### src/rtl/fft_demux4_complex.sv
// rtl/fft_demux4_complex.sv - serial-to-parallel 4-lane complex sample distributor
// Collects four complex samples into lanes A..D and presents them as one group.
module fft_demux4_complex #(
    parameter int WORD_SIZE = 16
) (
    input  logic                 clk_i,
    input  logic                 rst_i,
    input  logic                 in_valid_i,
    output logic                 in_ready_o,
    input  logic                 in_sof_i,
    input  logic [WORD_SIZE-1:0] in_re_i,
    input  logic [WORD_SIZE-1:0] in_im_i,
    output logic                 out_valid_o,
    input  logic                 out_ready_i,
    output logic [WORD_SIZE-1:0] out_a_re_o,
    output logic [WORD_SIZE-1:0] out_a_im_o,
    output logic [WORD_SIZE-1:0] out_b_re_o,
    output logic [WORD_SIZE-1:0] out_b_im_o,
    output logic [WORD_SIZE-1:0] out_c_re_o,
    output logic [WORD_SIZE-1:0] out_c_im_o,
    output logic [WORD_SIZE-1:0] out_d_re_o,
    output logic [WORD_SIZE-1:0] out_d_im_o,
    output logic [1:0]           lane_idx_o,
    output logic                 err_drop_o
);

    typedef enum logic {
        FILL = 1'b0,
        HOLD = 1'b1
    } state_t;

    state_t               state_q, state_d;
    logic [1:0]           lane_idx_q, lane_idx_d;
    logic                 err_drop_q, err_drop_d;
    logic [WORD_SIZE-1:0] lane_re_q [4];
    logic [WORD_SIZE-1:0] lane_im_q [4];
    logic [WORD_SIZE-1:0] lane_re_d [4];
    logic [WORD_SIZE-1:0] lane_im_d [4];

    logic       accept;
    logic [1:0] target;

    // In HOLD the input is only open while the group is being consumed this cycle.
    assign in_ready_o = (state_q == FILL) || out_ready_i;
    assign accept     = in_valid_i && in_ready_o;
    assign target     = in_sof_i ? 2'd0 : lane_idx_q;

    always_comb begin
        state_d    = state_q;
        lane_idx_d = lane_idx_q;
        err_drop_d = 1'b0;
        for (int i = 0; i < 4; i++) begin
            lane_re_d[i] = lane_re_q[i];
            lane_im_d[i] = lane_im_q[i];
        end

        if (accept) begin
            lane_re_d[target] = in_re_i;
            lane_im_d[target] = in_im_i;
        end

        case (state_q)
            FILL: begin
                if (accept) begin
                    lane_idx_d = target + 2'd1;
                    err_drop_d = in_sof_i && (lane_idx_q != 2'd0);
                    if (target == 2'd3) begin
                        state_d = HOLD;
                    end
                end
            end
            HOLD: begin
                // lane_idx has already wrapped to 0, so an accept here always targets lane A.
                if (out_ready_i) begin
                    state_d    = FILL;
                    lane_idx_d = accept ? 2'd1 : 2'd0;
                end
            end
            default: begin
                state_d    = FILL;
                lane_idx_d = 2'd0;
            end
        endcase
    end

    always_ff @(posedge clk_i or posedge rst_i) begin
        if (rst_i) begin
            state_q    <= FILL;
            lane_idx_q <= 2'd0;
            err_drop_q <= 1'b0;
            for (int i = 0; i < 4; i++) begin
                lane_re_q[i] <= '0;
                lane_im_q[i] <= '0;
            end
        end else begin
            state_q    <= state_d;
            lane_idx_q <= lane_idx_d;
            err_drop_q <= err_drop_d;
            for (int i = 0; i < 4; i++) begin
                lane_re_q[i] <= lane_re_d[i];
                lane_im_q[i] <= lane_im_d[i];
            end
        end
    end

    assign out_valid_o = (state_q == HOLD);
    assign lane_idx_o  = lane_idx_q;
    assign err_drop_o  = err_drop_q;
    assign out_a_re_o  = lane_re_q[0];
    assign out_a_im_o  = lane_im_q[0];
    assign out_b_re_o  = lane_re_q[1];
    assign out_b_im_o  = lane_im_q[1];
    assign out_c_re_o  = lane_re_q[2];
    assign out_c_im_o  = lane_im_q[2];
    assign out_d_re_o  = lane_re_q[3];
    assign out_d_im_o  = lane_im_q[3];

endmodule
### config.mk
export PLATFORM = ihp-sg13g2
export DESIGN_NAME = fft_demux4_complex
export DESIGN_NICKNAME = d
export VERILOG_FILES = /design/src/rtl/fft_demux4_complex.sv
export SDC_FILE = /design/constraint.sdc
export NUM_CORES = 1
export LEC_CHECK = 0
export BUFFER_PORTS_ARGS = -buffer_cell sg13g2_buf_2
export CORE_MARGIN = 20
export CORE_UTILIZATION = 49
export DETAILED_ROUTE_END_ITERATION = 8
export PLACE_DENSITY = 0.82
export SYNTH_ARGS = -nofsm -noshare
export SYNTH_HDL_FRONTEND = slang
export SYNTH_SLANG_ARGS = --single-unit
### constraint.sdc
create_clock -name clk_i -period 4.4 [get_ports clk_i]
set_input_delay 1.32 -clock clk_i [delete_from_list [all_inputs] [get_ports clk_i]]
set_output_delay 1.32 -clock clk_i [all_outputs]
set_load 0.05 [all_outputs]
# == Word level (Yosys, flattened, before mapping) ==
# Index checks and enable logic that the tools add are counted.
# word_totals
register_bits,132
latchBits,0
ramBits,0
romBits,0
out_inout_bits,133
wordCells,40
n_memories,0
# classes
addsub,1
n_mul,0
div_mod_pow,0
n_lt_le_gt_ge,2
n_eq_ne,3
shift,0
n_mux,15
n_bitwise,2
reduce_logical,6
# ops
cell,n
64-bit bitwise mux,2
16-bit demux with 2-bit select,1
16-bit two-way mux,1
1-bit two-way mux,6
2-bit two-way mux,3
2-bit != test (second input constant),2
2-bit one-hot mux with 2 select lines,1
3-bit >= comparator (second input constant),1
1-bit logical AND,3
3-bit by 1-bit < comparator with 1-bit output (second input constant),1
2-bit NOT with 3-bit output,1
2-bit by 1-bit adder with 2-bit output (second input constant),1
2-bit equality test (second input constant),1
1-bit one-hot mux with 2 select lines,1
2-bit AND reduction,1
2-bit nonzero test,1
1-bit logical OR,1
1-bit NOT,1

# == Longest topological paths before layout ==
# Gate-level depths: netlist (run 1).
# logic_depth
word_depth,7
mapped_depth,5

# == Least setup slack after synthesis (run 1) ==
# Ideal clock, no wire load.
# synth_path
path_type,in2out
start,input port out_ready_i
end,output port in_ready_o
t_arrival_ns,1.597
required_time_ns,3.080
path_slack_ns,1.483
stages,2
path_buffers,0
cell_sequence,nor2b_2 -> inv_1
# synth_via
elab_chain_cells,1
# synth_lines
item,line,text
from (decl),14,"input logic out_ready_i,"
1-bit logical OR,44,assign in_ready_o = (state_q == FILL) || out_ready_i;
to (decl),9,"output logic in_ready_o,"
# No other way between the ends.

# == Worst setup path in the final report (run 1) ==
# Same ends and word-level chain as after synthesis.

==> key figures, run 1 <==
Route
  – Aggregate routed wire length: around 20000 um
  – Vias: around 3300
  – Metal4 WL post-DR: approximately 110 um
  – Metal2 Wirelength: ~11000 um
  – Final ANT Viol Nets: 0
  – Via density: roughly 6
  – Drt wl/cell: around 36 um
  – Metal3 WL post-DR: about 8200 um
  – Number of iterations in the first detailed-routing pass: 4
  – DR iter-0 viols: 128
  – DRC Markers: 0

Finish
  – Commonest non-fill, non-tap cells in the layout: buf_2 (169), dfrbpq_1 (132), mux2_1 (125)
  – Post-route cell area: 11700 um^2
  – Share of layout cells above drive strength 1: about two fifths
  – Synthesis-to-finish area growth: 26.7%
  – Final nets: between 500 and 600
  – Diode count: 0
  – Fin util: between 60% and 70%
  – Most common cell after layout, fill and taps aside: buf_2
  – FILL cells: between 800 and 900

Synth
  – Synth cell types: 18
  – Largest family of logic cells by synthesized area: multiplexers
  – Sequential share of the synthesized area: 69.8%
  – Xor and xnor area share after synthesis: 0%
  – Post-synthesis mux area share: 25.4%
  – Ys flop type: dfrbpq_1
  – Syn nets: around 340
  – Syn Area/Cell: slightly above 30 um^2
  – Cells after Synth: around 300
  – Post-synthesis simple-gate area fraction: between 1 and 1.5%
  – Compound-Gate Fraction of Synth Area: less than 1%
  – Number of synthesized register bits: approximately 130
  – Ys Warns: 1
  – Synth Cell Area: around 9300 um^2

CTS
  – Hold-fix buffers, CTS: 0
  – CTS Buffer Depth: 3
  – Num CTS Buffers: 49
  – Root buffer cell: buf_4
  – Post-CTS sizing: 0
  – Clock-pin slew on the worst setup and hold paths: ~0.03 ns
  – CTS tree: done
  – Clock Latency Late Sink: approximately 0.43 ns
  – H-tree Lvls: 5
  – Clock sinks: between 100 and 150
  – Setup Buffers After CTS: 0

Power and ir drop
  – Combinational Power Share: 34.7%
  – PwrDens: roughly 450 nW/um^2
  – Power share of the clock group: approximately 17%
  – Worst VDD drop: 2880 uV
  – Sw power: about 1.8 mW
  – Sw Ratio: between 30% and 40%
  – Lkg Pwr: 495 nW
  – Total power: around 5.3 mW
  – Cell Int Power: about 3.5 mW
  – Sequential share of power: between 40% and 50%

Timing
  – Setup tns final: 0 ns
  – Worst-Margin Slew: around 0.42 ns
  – Fin crit share: roughly 69%
  – Final hold violations: 0
  – RSZ-0062 raised after global routing: no
  – Worst slew margin: 83.1%
  – Min Tclk post-route: 3.03 ns
  – Final Slew Violations: 0
  – Finish-stage setup viols: 0
  – Final worst slack: 1.37 ns
  – Final Skew: 0.00810 ns
  – Maximum achievable frequency: roughly 0.33 GHz
  – Pins over their fanout limit: 1

Run status
  – Failing checks: fanout limit
  – Status: complete, but fails checks

Setup path
  – R2R Path End: out_a_im_o[7]
  – RR Startpoint: lane_idx_o[1]
  – Worst-path fanout max: 6
  – Crit path kind: primary input to primary output
  – Nature of the critical path startpoint: primary input
  – Arrival time worst endpoint: between 1.5 and 2 ns
  – Worst setup EP type: primary output
  – Worst Path Required: 3.08 ns
  – Reg2Reg Depth: 5
  – Reg2reg setup slack: approximately 2.7 ns

Floorplanning
  – Die area: ~31000 um^2
  – # Taps: 0
  – Initial core utilization: 51.0%
  – I/O pins: 170
  – Core Rows: 35
  – Die Ht: around 180 um
  – Die X-Extent: roughly 180 um
  – Core area: roughly 18000 um^2

Place
  – Setup WS pre-CTS: 1.38 ns
  – Post-DP HPWL: 15300 um
  – IO Port Bufs: between 150 and 200
  – Routability cong.: 0.556
  – Area post-placement: around 11000 um^2

Hold path
  – Hold depth: 1
  – Hold Path End: out_a_re_o[7]
  – HP Class: register to register
  – HP Start: out_a_re_o[7]

Global route
  – Number of global-route vias before repair: approximately 3700
  – GRT Total Usage: under 10%
  – Largest net degree at the start of global routing: 17
  – Grt total ovfl: 0
  – Initial antenna violation count: 0
  – First-pass GRT wire length: 29200 um

Run
  – Max-cap viol count: 0
==> synth_stat cells, types with 2 or more instances <==
cell	n	area, um^2
a21o_1	2	25.4
a221oi_1	3	43.5
buf_2	7	63.5
buf_8	6	142
dfrbpq_1	132	6470
inv_1	7	38.1
mux2_1	125	2270
mux2_2	4	79.8
nor2_1	2	14.5
nor3_2	2	32.7
==> power by group through the flow <==
stage,Sequential (mW),Clock (mW),Combinational (mW)
after detailed placement,2.57,0,1.84
after global routing,2.59,0.949,1.90
after floorplan,3.42,0,0.402
final,2.55,0.881,1.82
after CTS,2.56,0.885,1.84
after global placement,2.55,0,1.81
==> worst max path at each step <==
stage | from | end | slack, ns | depth (start not counted)
floorplan | rst_i | err_drop_o | 0.62 | 1
detailed placement | out_ready_i | in_ready_o | 1.38 | 4
finish | out_ready_i | in_ready_o | 1.37 | 4
CTS | out_ready_i | in_ready_o | 1.38 | 4
global placement | out_ready_i | in_ready_o | 1.40 | 4
global route | out_ready_i | in_ready_o | 1.36 | 4
==> metrics by stage <==
step / std cells / hold slack [ns]
final: 544 / 0.317
after global routing: 544 / 0.325
after CTS: 544 / 0.320
after detailed placement: 491 / 0.309
after global placement: 491 / 0.307
after floorplan: 298 / 0.448
==> kinds of logic after synthesis <==
group	Yosys count
AO/OA/AOI/OAI	5
buffers and inverters	21
flip-flops	132
multiplexers	129
AND/OR/NAND/NOR	11
==> final cells by class <==
class	instances	area (um^2)	share of cell area (%)
multi-input cells	145	2540	21.7
inverters	7	38.1	0.325
clock inverters	4	21.8	0.186
flip-flops and latches	132	6470	55.1
clock buffers	49	856	7.30
repair buffers	207	1810	15.4
==> layer usage <==
layer / part of all wire [%] / track usage, % / up-vias
Metal4: 0.57 / 0 / 0
Metal2: 58 / 22.5 / 1574
Metal1: - / - / 1662
Metal3: 41 / 12.7 / 21
Metal5: 0 / 0 / -
==> worst max-delay path, cell delays in order <==
cell,delay (ns)
buf_2,0.07
nor2b_2,0.12
inv_1,0.05
buf_2,0.14
==> flip-flops by register name, indices dropped and copies added, names as in the netlist <==
register and flops:
out_a_im_o 16, out_a_re_o 16, out_b_im_o 16, out_b_re_o 16, out_c_im_o 16, out_c_re_o 16, out_d_im_o 16, out_d_re_o 16
lane_idx_o 2, err_drop_o 1, out_valid_o 1
(Power assumes the default switching activity.)
==> inputs of run 2 (changes only) <==
- clock period: 4.4 -> 2.95 ns (I/O delays scaled with it)
==> run 2 against run 1 <==
Compared with the run above:
- the flow still finishes with violations (fanout limit)
- critical path type unchanged
- final cell count rose by 0.55%
- wire length fell by 0.32%
- highest routed layer unchanged
- via count fell by 0.18%
- combinational power rose by 49%
==> key figures, run 2 (synthesis results as in run 1) <==
Run status
  – Status: complete, but fails checks
  – Failing checks: fanout limit

CTS
  – H-tree Lvls: 5 (unchanged)
  – Clock-pin slew on the worst setup and hold paths: 0.03 ns (about the same)
  – Clock sinks: 132 (unchanged)
  – Post-CTS sizing: 0 (unchanged)
  – Hold-fix buffers, CTS: 0 (unchanged)
  – Clock Latency Late Sink: 0.42 ns (about the same)
  – Num CTS Buffers: 49 (unchanged)
  – CTS tree: done
  – Setup Buffers After CTS: 0 (unchanged)
  – CTS Buffer Depth: 3 (unchanged)
  – Root buffer cell: buf_4

Place
  – Post-DP HPWL: 15300 um (about the same)
  – Setup WS pre-CTS: 0.686 ns (-0.690 ns)
  – Placed cells: 494 (+0.61%)
  – IO Port Bufs: 169 (unchanged)
  – Routability cong.: 0.553 (-0.52%)

Timing
  – Final hold violations: 0 (unchanged)
  – Final Skew: 0.0106 ns (+0.00249 ns)
  – Final Slew Violations: 0 (unchanged)
  – Maximum achievable frequency: between 0.4 and 0.5 GHz
  – Final worst slack: 0.802 ns (-0.572 ns)
  – Worst-Margin Slew: 0.452 ns (+0.0285 ns)
  – RSZ-0062 raised after global routing: no
  – Setup tns final: 0 ns (unchanged)
  – Pins over their fanout limit: 1 (unchanged)
  – Fin crit share: around 73%
  – Finish-stage setup viols: 0 (unchanged)
  – Worst slew margin: 82.0% (-1.1 points)
  – Min Tclk post-route: between 2 and 2.5 ns

Setup path
  – CP cell instances: buf_2 > nor2b_2 > inv_1 > buf_2
  – Slowest CP cell: buf_2
  – Slowest cell delay on critical path: 0.14 ns (about the same)
  – Critical Path Source: out_ready_i
  – Buf+Inv Stages, Crit Path: 3 (unchanged)
  – Most used cell along the critical path: buf_2
  – Worst Path Required: 2.07 ns (-1.01 ns)
  – Worst-path fanout max: 6 (unchanged)
  – Crit path depth: 4 (unchanged)
  – Arrival time worst endpoint: 1.26 ns (-0.45 ns)
  – Reg2Reg Depth: 5 (unchanged)
  – CP top delay family: buffers and inverters
  – Worst setup EP type: primary output
  – RR Startpoint: lane_idx_o[1]
  – Nature of the critical path startpoint: primary input
  – Crit path kind: primary input to primary output

Power and ir drop
  – Lkg Pwr: 496 nW (+0.27%)
  – Sw Ratio: 33.3% (-0.082 points)
  – Worst VDD drop: 4360 uV (+52%)
  – PwrDens: 665 nW/um^2 (+49%)
  – Cell Int Power: 5.22 mW (+49%)
  – Sw power: 2.61 mW (+49%)
  – Power share of the clock group: 16.7% (about the same)
  – Sequential share of power: 48.6% (about the same)
  – Combinational Power Share: 34.7% (about the same)

Finish
  – Final nets: 582 (+0.52%)
  – Fin util: 64.8% (+0.20 points)
  – Share of layout cells above drive strength 1: 42.8% (+1.2 points)
  – Most common cell after layout, fill and taps aside: buf_2
  – Diode count: 0 (unchanged)
  – Final std cells w/o fill: 547 (+0.55%)
  – Commonest non-fill, non-tap cells in the layout: buf_2 (176), dfrbpq_1 (132), mux2_1 (125)
  – Synthesis-to-finish area growth: 27.1%

Route
  – Aggregate routed wire length: 19700 um (-0.32%)
  – Vias: 3251 (-0.18%)
  – Drt wl/cell: 36.1 um (-0.87%)
  – Final ANT Viol Nets: 0 (unchanged)
  – DRC Markers: 0 (unchanged)
  – DR iter-0 viols: 103 (-20%)
  – Via density: 5.94 (-0.73%)
  – Number of iterations in the first detailed-routing pass: 4 (unchanged)

Run
  – Max-cap viol count: 0 (unchanged)

Hold path
  – HP Class: register to register
  – Hold depth: 1 (unchanged)
  – HP Start: out_c_im_o[4]

Global route
  – Number of global-route vias before repair: 3737 (+1.3%)
  – GRT Total Usage: 8.51% (about the same)
  – GR Metal3 Demand/Resource: 12.5% (-0.22 points)
  – Largest net degree at the start of global routing: 17 (unchanged)
  – First-pass GRT wire length: 29100 um (about the same)
  – Metal2 GRT Util: 22.7% (+0.17 points)
  – Grt total ovfl: 0 (unchanged)
  – Initial antenna violation count: 0 (unchanged)
  – Most Used Layer, Global Route: Metal2
  – Metal4 Use GR: 0.0869% (+0.087 points)

Floorplanning
  – Die X-Extent: 177 um (unchanged)
  – I/O pins: 170 (unchanged)
  – Core area: 18200 um^2 (unchanged)
  – Die Ht: 177 um (unchanged)
  – Initial core utilization: 51.0% (unchanged)
  – # Taps: 0 (unchanged)
  – Die area: 31500 um^2 (unchanged)
  – Core Rows: 35 (unchanged)
-- run 2: cell count changes in the layout (fill, tap and decap cells not counted), sizes merged --
cell / change
buf: +3
-- run 2: final cells by class --
cell class / count / area, um^2
clock buffers: 49 / 856
clock inverters: 4 / 21.8
fillers: 821 / 6390
inverters: 7 / 39.9
multi-input cells: 145 / 2540
flip-flops and latches: 132 / 6470
repair buffers: 210 / 1840
-- run 2: path summary, 6_finish.rpt --
check / end / slack (ns)
max: in_ready_o / 0.80
min: out_c_im_o[4] / 0.32
max reg2reg: out_a_re_o[12] / 1.41
min reg2reg: out_c_im_o[4] / 0.32
max in group asynchronous: out_d_im_o[4] / 1.49
min in group asynchronous: out_c_im_o[2] / 0.73
-- run 2: worst register-to-register path, stage by stage, from the launching register on --
cell	delay [ns]
dfrbpq_1	0.23
or2_1	0.15
a221oi_1	0.40
buf_2	0.27
buf_2	0.19
mux2_1	0.19
-- run 2: power by group through the flow --
stage	sequential, mW	combinational, mW	clock (mW)
floorplan	5.08	0.600	0
global route	3.87	2.83	1.40
finish	3.81	2.72	1.31
detailed placement	3.83	2.74	0
global placement	3.82	2.71	0
CTS	3.81	2.75	1.32
-- run 2: routing by layer --
| layer | vias up | routed length, um | share of wire [%] |
|---|---|---|---|
| Metal1 | 1660 | - | - |
| Metal2 | 1583 | 11600 | 59 |
| Metal3 | 8 | 8100 | 41 |
| Metal4 | 0 | 66 | 0.33 |
| Metal5 | - | 0 | 0 |
-- run 2: stage by stage --
step	hold slack, ns	instance area (um^2)	power (mW)
after floorplan	0.448	9260	5.68
after global placement	0.308	10900	6.52
after detailed placement	0.309	10900	6.57
after CTS	0.320	11800	7.88
after global routing	0.327	11800	8.11
final	0.316	11800	7.83
==> inputs of run 3 (changes only) <==
- clock period: 2.95 -> 2.15 ns (I/O delays scaled with it)
==> run 3 against run 2 <==
Compared with the run above:
- the run still ends with fanout limit unresolved
- clock skew down 0.0044 ns
- via count down 0.22%
- hold slack better by 0.00063 ns
- count of clock-buffer cells in the layout unchanged
- register-to-register slack worse by 0.61 ns
- first-iteration DRC count up 23%
- global-route usage down 0.10 points
- clock power up 37%
- utilization up 0.22 points
- critical endpoint unchanged
- highest routed layer unchanged
==> key figures, run 3 (synthesis results as in run 1) <==
CTS
  – Clock-pin slew on the worst setup and hold paths: 0.04 ns (about the same)
  – CTS Buffer Depth: 3 (unchanged)
  – H-tree Lvls: 5 (unchanged)
  – Clock sinks: 132 (unchanged)
  – Post-CTS sizing: 0 (unchanged)
  – Root buffer cell: buf_4
  – Hold-fix buffers, CTS: 0 (unchanged)
  – Clock Latency Late Sink: 0.42 ns (about the same)
  – Setup Buffers After CTS: 0 (unchanged)
  – CTS tree: done
  – Num CTS Buffers: 49 (unchanged)

Route
  – Number of iterations in the first detailed-routing pass: 4 (unchanged)
  – Drt wl/cell: 35.4 um (-1.9%)
  – DRC Markers: 0 (unchanged)
  – Vias: 3244 (-0.22%)
  – Final ANT Viol Nets: 0 (unchanged)
  – Aggregate routed wire length: 19500 um (-0.96%)
  – Via density: 5.88 (-1.1%)
  – DR iter-0 viols: 127 (+23%)

Floorplanning
  – I/O pins: 170 (unchanged)
  – Die X-Extent: 177 um (unchanged)
  – Die area: 31500 um^2 (unchanged)
  – Core area: 18200 um^2 (unchanged)
  – Initial core utilization: 51.0% (unchanged)
  – # Taps: 0 (unchanged)
  – Die Ht: 177 um (unchanged)
  – Core Rows: 35 (unchanged)

Timing
  – Pins over their fanout limit: 1 (unchanged)
  – Worst slew margin: 90.3% (+8.3 points)
  – Maximum achievable frequency: 0.578 GHz
  – Final hold violations: 0 (unchanged)
  – Min Tclk post-route: ~1.7 ns
  – RSZ-0062 raised after global routing: no
  – Finish-stage setup viols: 0 (unchanged)
  – Final Skew: 0.00617 ns (-0.00442 ns)
  – Setup tns final: 0 ns (unchanged)
  – Worst-Margin Slew: 0.244 ns (-0.208 ns)
  – Fin crit share: between 80% and 90%
  – Final Slew Violations: 0 (unchanged)

Finish
  – Final nets: 587 (+0.86%)
  – Most common cell after layout, fill and taps aside: buf_2
  – Diode count: 0 (unchanged)
  – Commonest non-fill, non-tap cells in the layout: buf_2 (178), dfrbpq_1 (132), mux2_1 (125)
  – Share of layout cells above drive strength 1: 42.8% (about the same)
  – FILL cells: 823 (+0.24%)
  – Synthesis-to-finish area growth: 27.6%

Setup path
  – CP top delay family: flip-flops
  – Slowest CP cell: dfrbpq_1
  – Buf+Inv Stages, Crit Path: 2 (-1)
  – Worst-path fanout max: 7 (+1)
  – Worst setup EP type: primary output
  – Nature of the critical path startpoint: register
  – Slowest cell delay on critical path: 0.24 ns (+0.10 ns)
  – Crit path kind: register to primary output
  – Worst Path Required: 1.50 ns (-0.57 ns)
  – Arrival time worst endpoint: 1.09 ns (-0.17 ns)
  – CP cell instances: nor2b_2 > inv_1 > buf_2

Run status
  – Status: complete, but fails checks
  – Failing checks: fanout limit

Global route
  – GRT Total Usage: 8.40% (-0.10 points)
  – Initial antenna violation count: 0 (unchanged)
  – Number of global-route vias before repair: 3681 (-1.5%)
  – First-pass GRT wire length: 29100 um (-0.12%)
  – Grt total ovfl: 0 (unchanged)
  – Largest net degree at the start of global routing: 17 (unchanged)

Power and ir drop
  – Total power: 10.7 mW (+37%)
  – PwrDens: 910 nW/um^2 (+37%)
  – Worst VDD drop: 6970 uV (+60%)
  – Lkg Pwr: 494 nW (-0.34%)

Place
  – Post-DP HPWL: 15300 um (-0.34%)
  – IO Port Bufs: 169 (unchanged)
  – Routability cong.: 0.561 (+1.3%)

Run
  – Max-cap viol count: 0 (unchanged)

Hold path
  – HP Class: register to register
## run 3: cell types whose count changed in the layout (fill, tap and decap cells not counted), sizes merged
cell,change
buf,+5
## run 3: report_power, final
| part | switching (mW) | internal (mW) |
|---|---|---|
| sequential | 0.403 | 4.82 |
| combinational | 2.49 | 1.24 |
| clock | 0.682 | 1.11 |
## run 3: cell type report
type,instances,area [um^2],share of cell area (%)
Clock buffer,49,856,7.25
Clock inverter,4,21.8,0.184
Inverter,7,39.9,0.338
Multi-Input combinational cell,145,2540,21.5
Sequential cell,132,6470,54.8
Timing Repair Buffer,215,1880,15.9
## run 3: through the flow
| stage | util [%] | instance area (um^2) | hold WS [ns] | setup WS [ns] | std cells |
|---|---|---|---|---|---|
| 3_5_place_dp | 60.2 | 10900 | 0.309 | 0.347 | 499 |
| 5_1_grt | 65.0 | 11800 | 0.324 | 0.339 | 552 |
| 6_report | 65.0 | 11800 | 0.317 | 0.419 | 552 |
| 4_1_cts | 65.0 | 11800 | 0.319 | 0.406 | 552 |
| 3_3_place_gp | 60.2 | 10900 | 0.308 | 0.383 | 499 |
| 2_1_floorplan | - | 9260 | 0.448 | 0.143 | 298 |
## run 3: worst paths after layout
check	from	end	slack [ns]	depth (start not counted)
setup / recovery	out_valid_o	in_ready_o	0.42	3
min in group asynchronous	rst_i	out_d_im_o[2]	0.50	2
hold reg to reg	out_a_re_o[7]	out_a_re_o[7]	0.32	1
setup reg to reg	lane_idx_o[1]	out_a_im_o[2]	0.80	5
hold / removal	out_a_re_o[7]	out_a_re_o[7]	0.32	1
max in group asynchronous	rst_i	out_a_re_o[0]	1.07	4
## run 3: metal layers
metal   share of wire (%)  up-vias  wire length, um  GRT usage (%)
Metal5                  0        -                0              0
Metal4               0.62        0              121              0
Metal3                 40       19             7860           12.1
Metal2                 59     1552            11600           22.7
Metal1                  -     1673                -              -
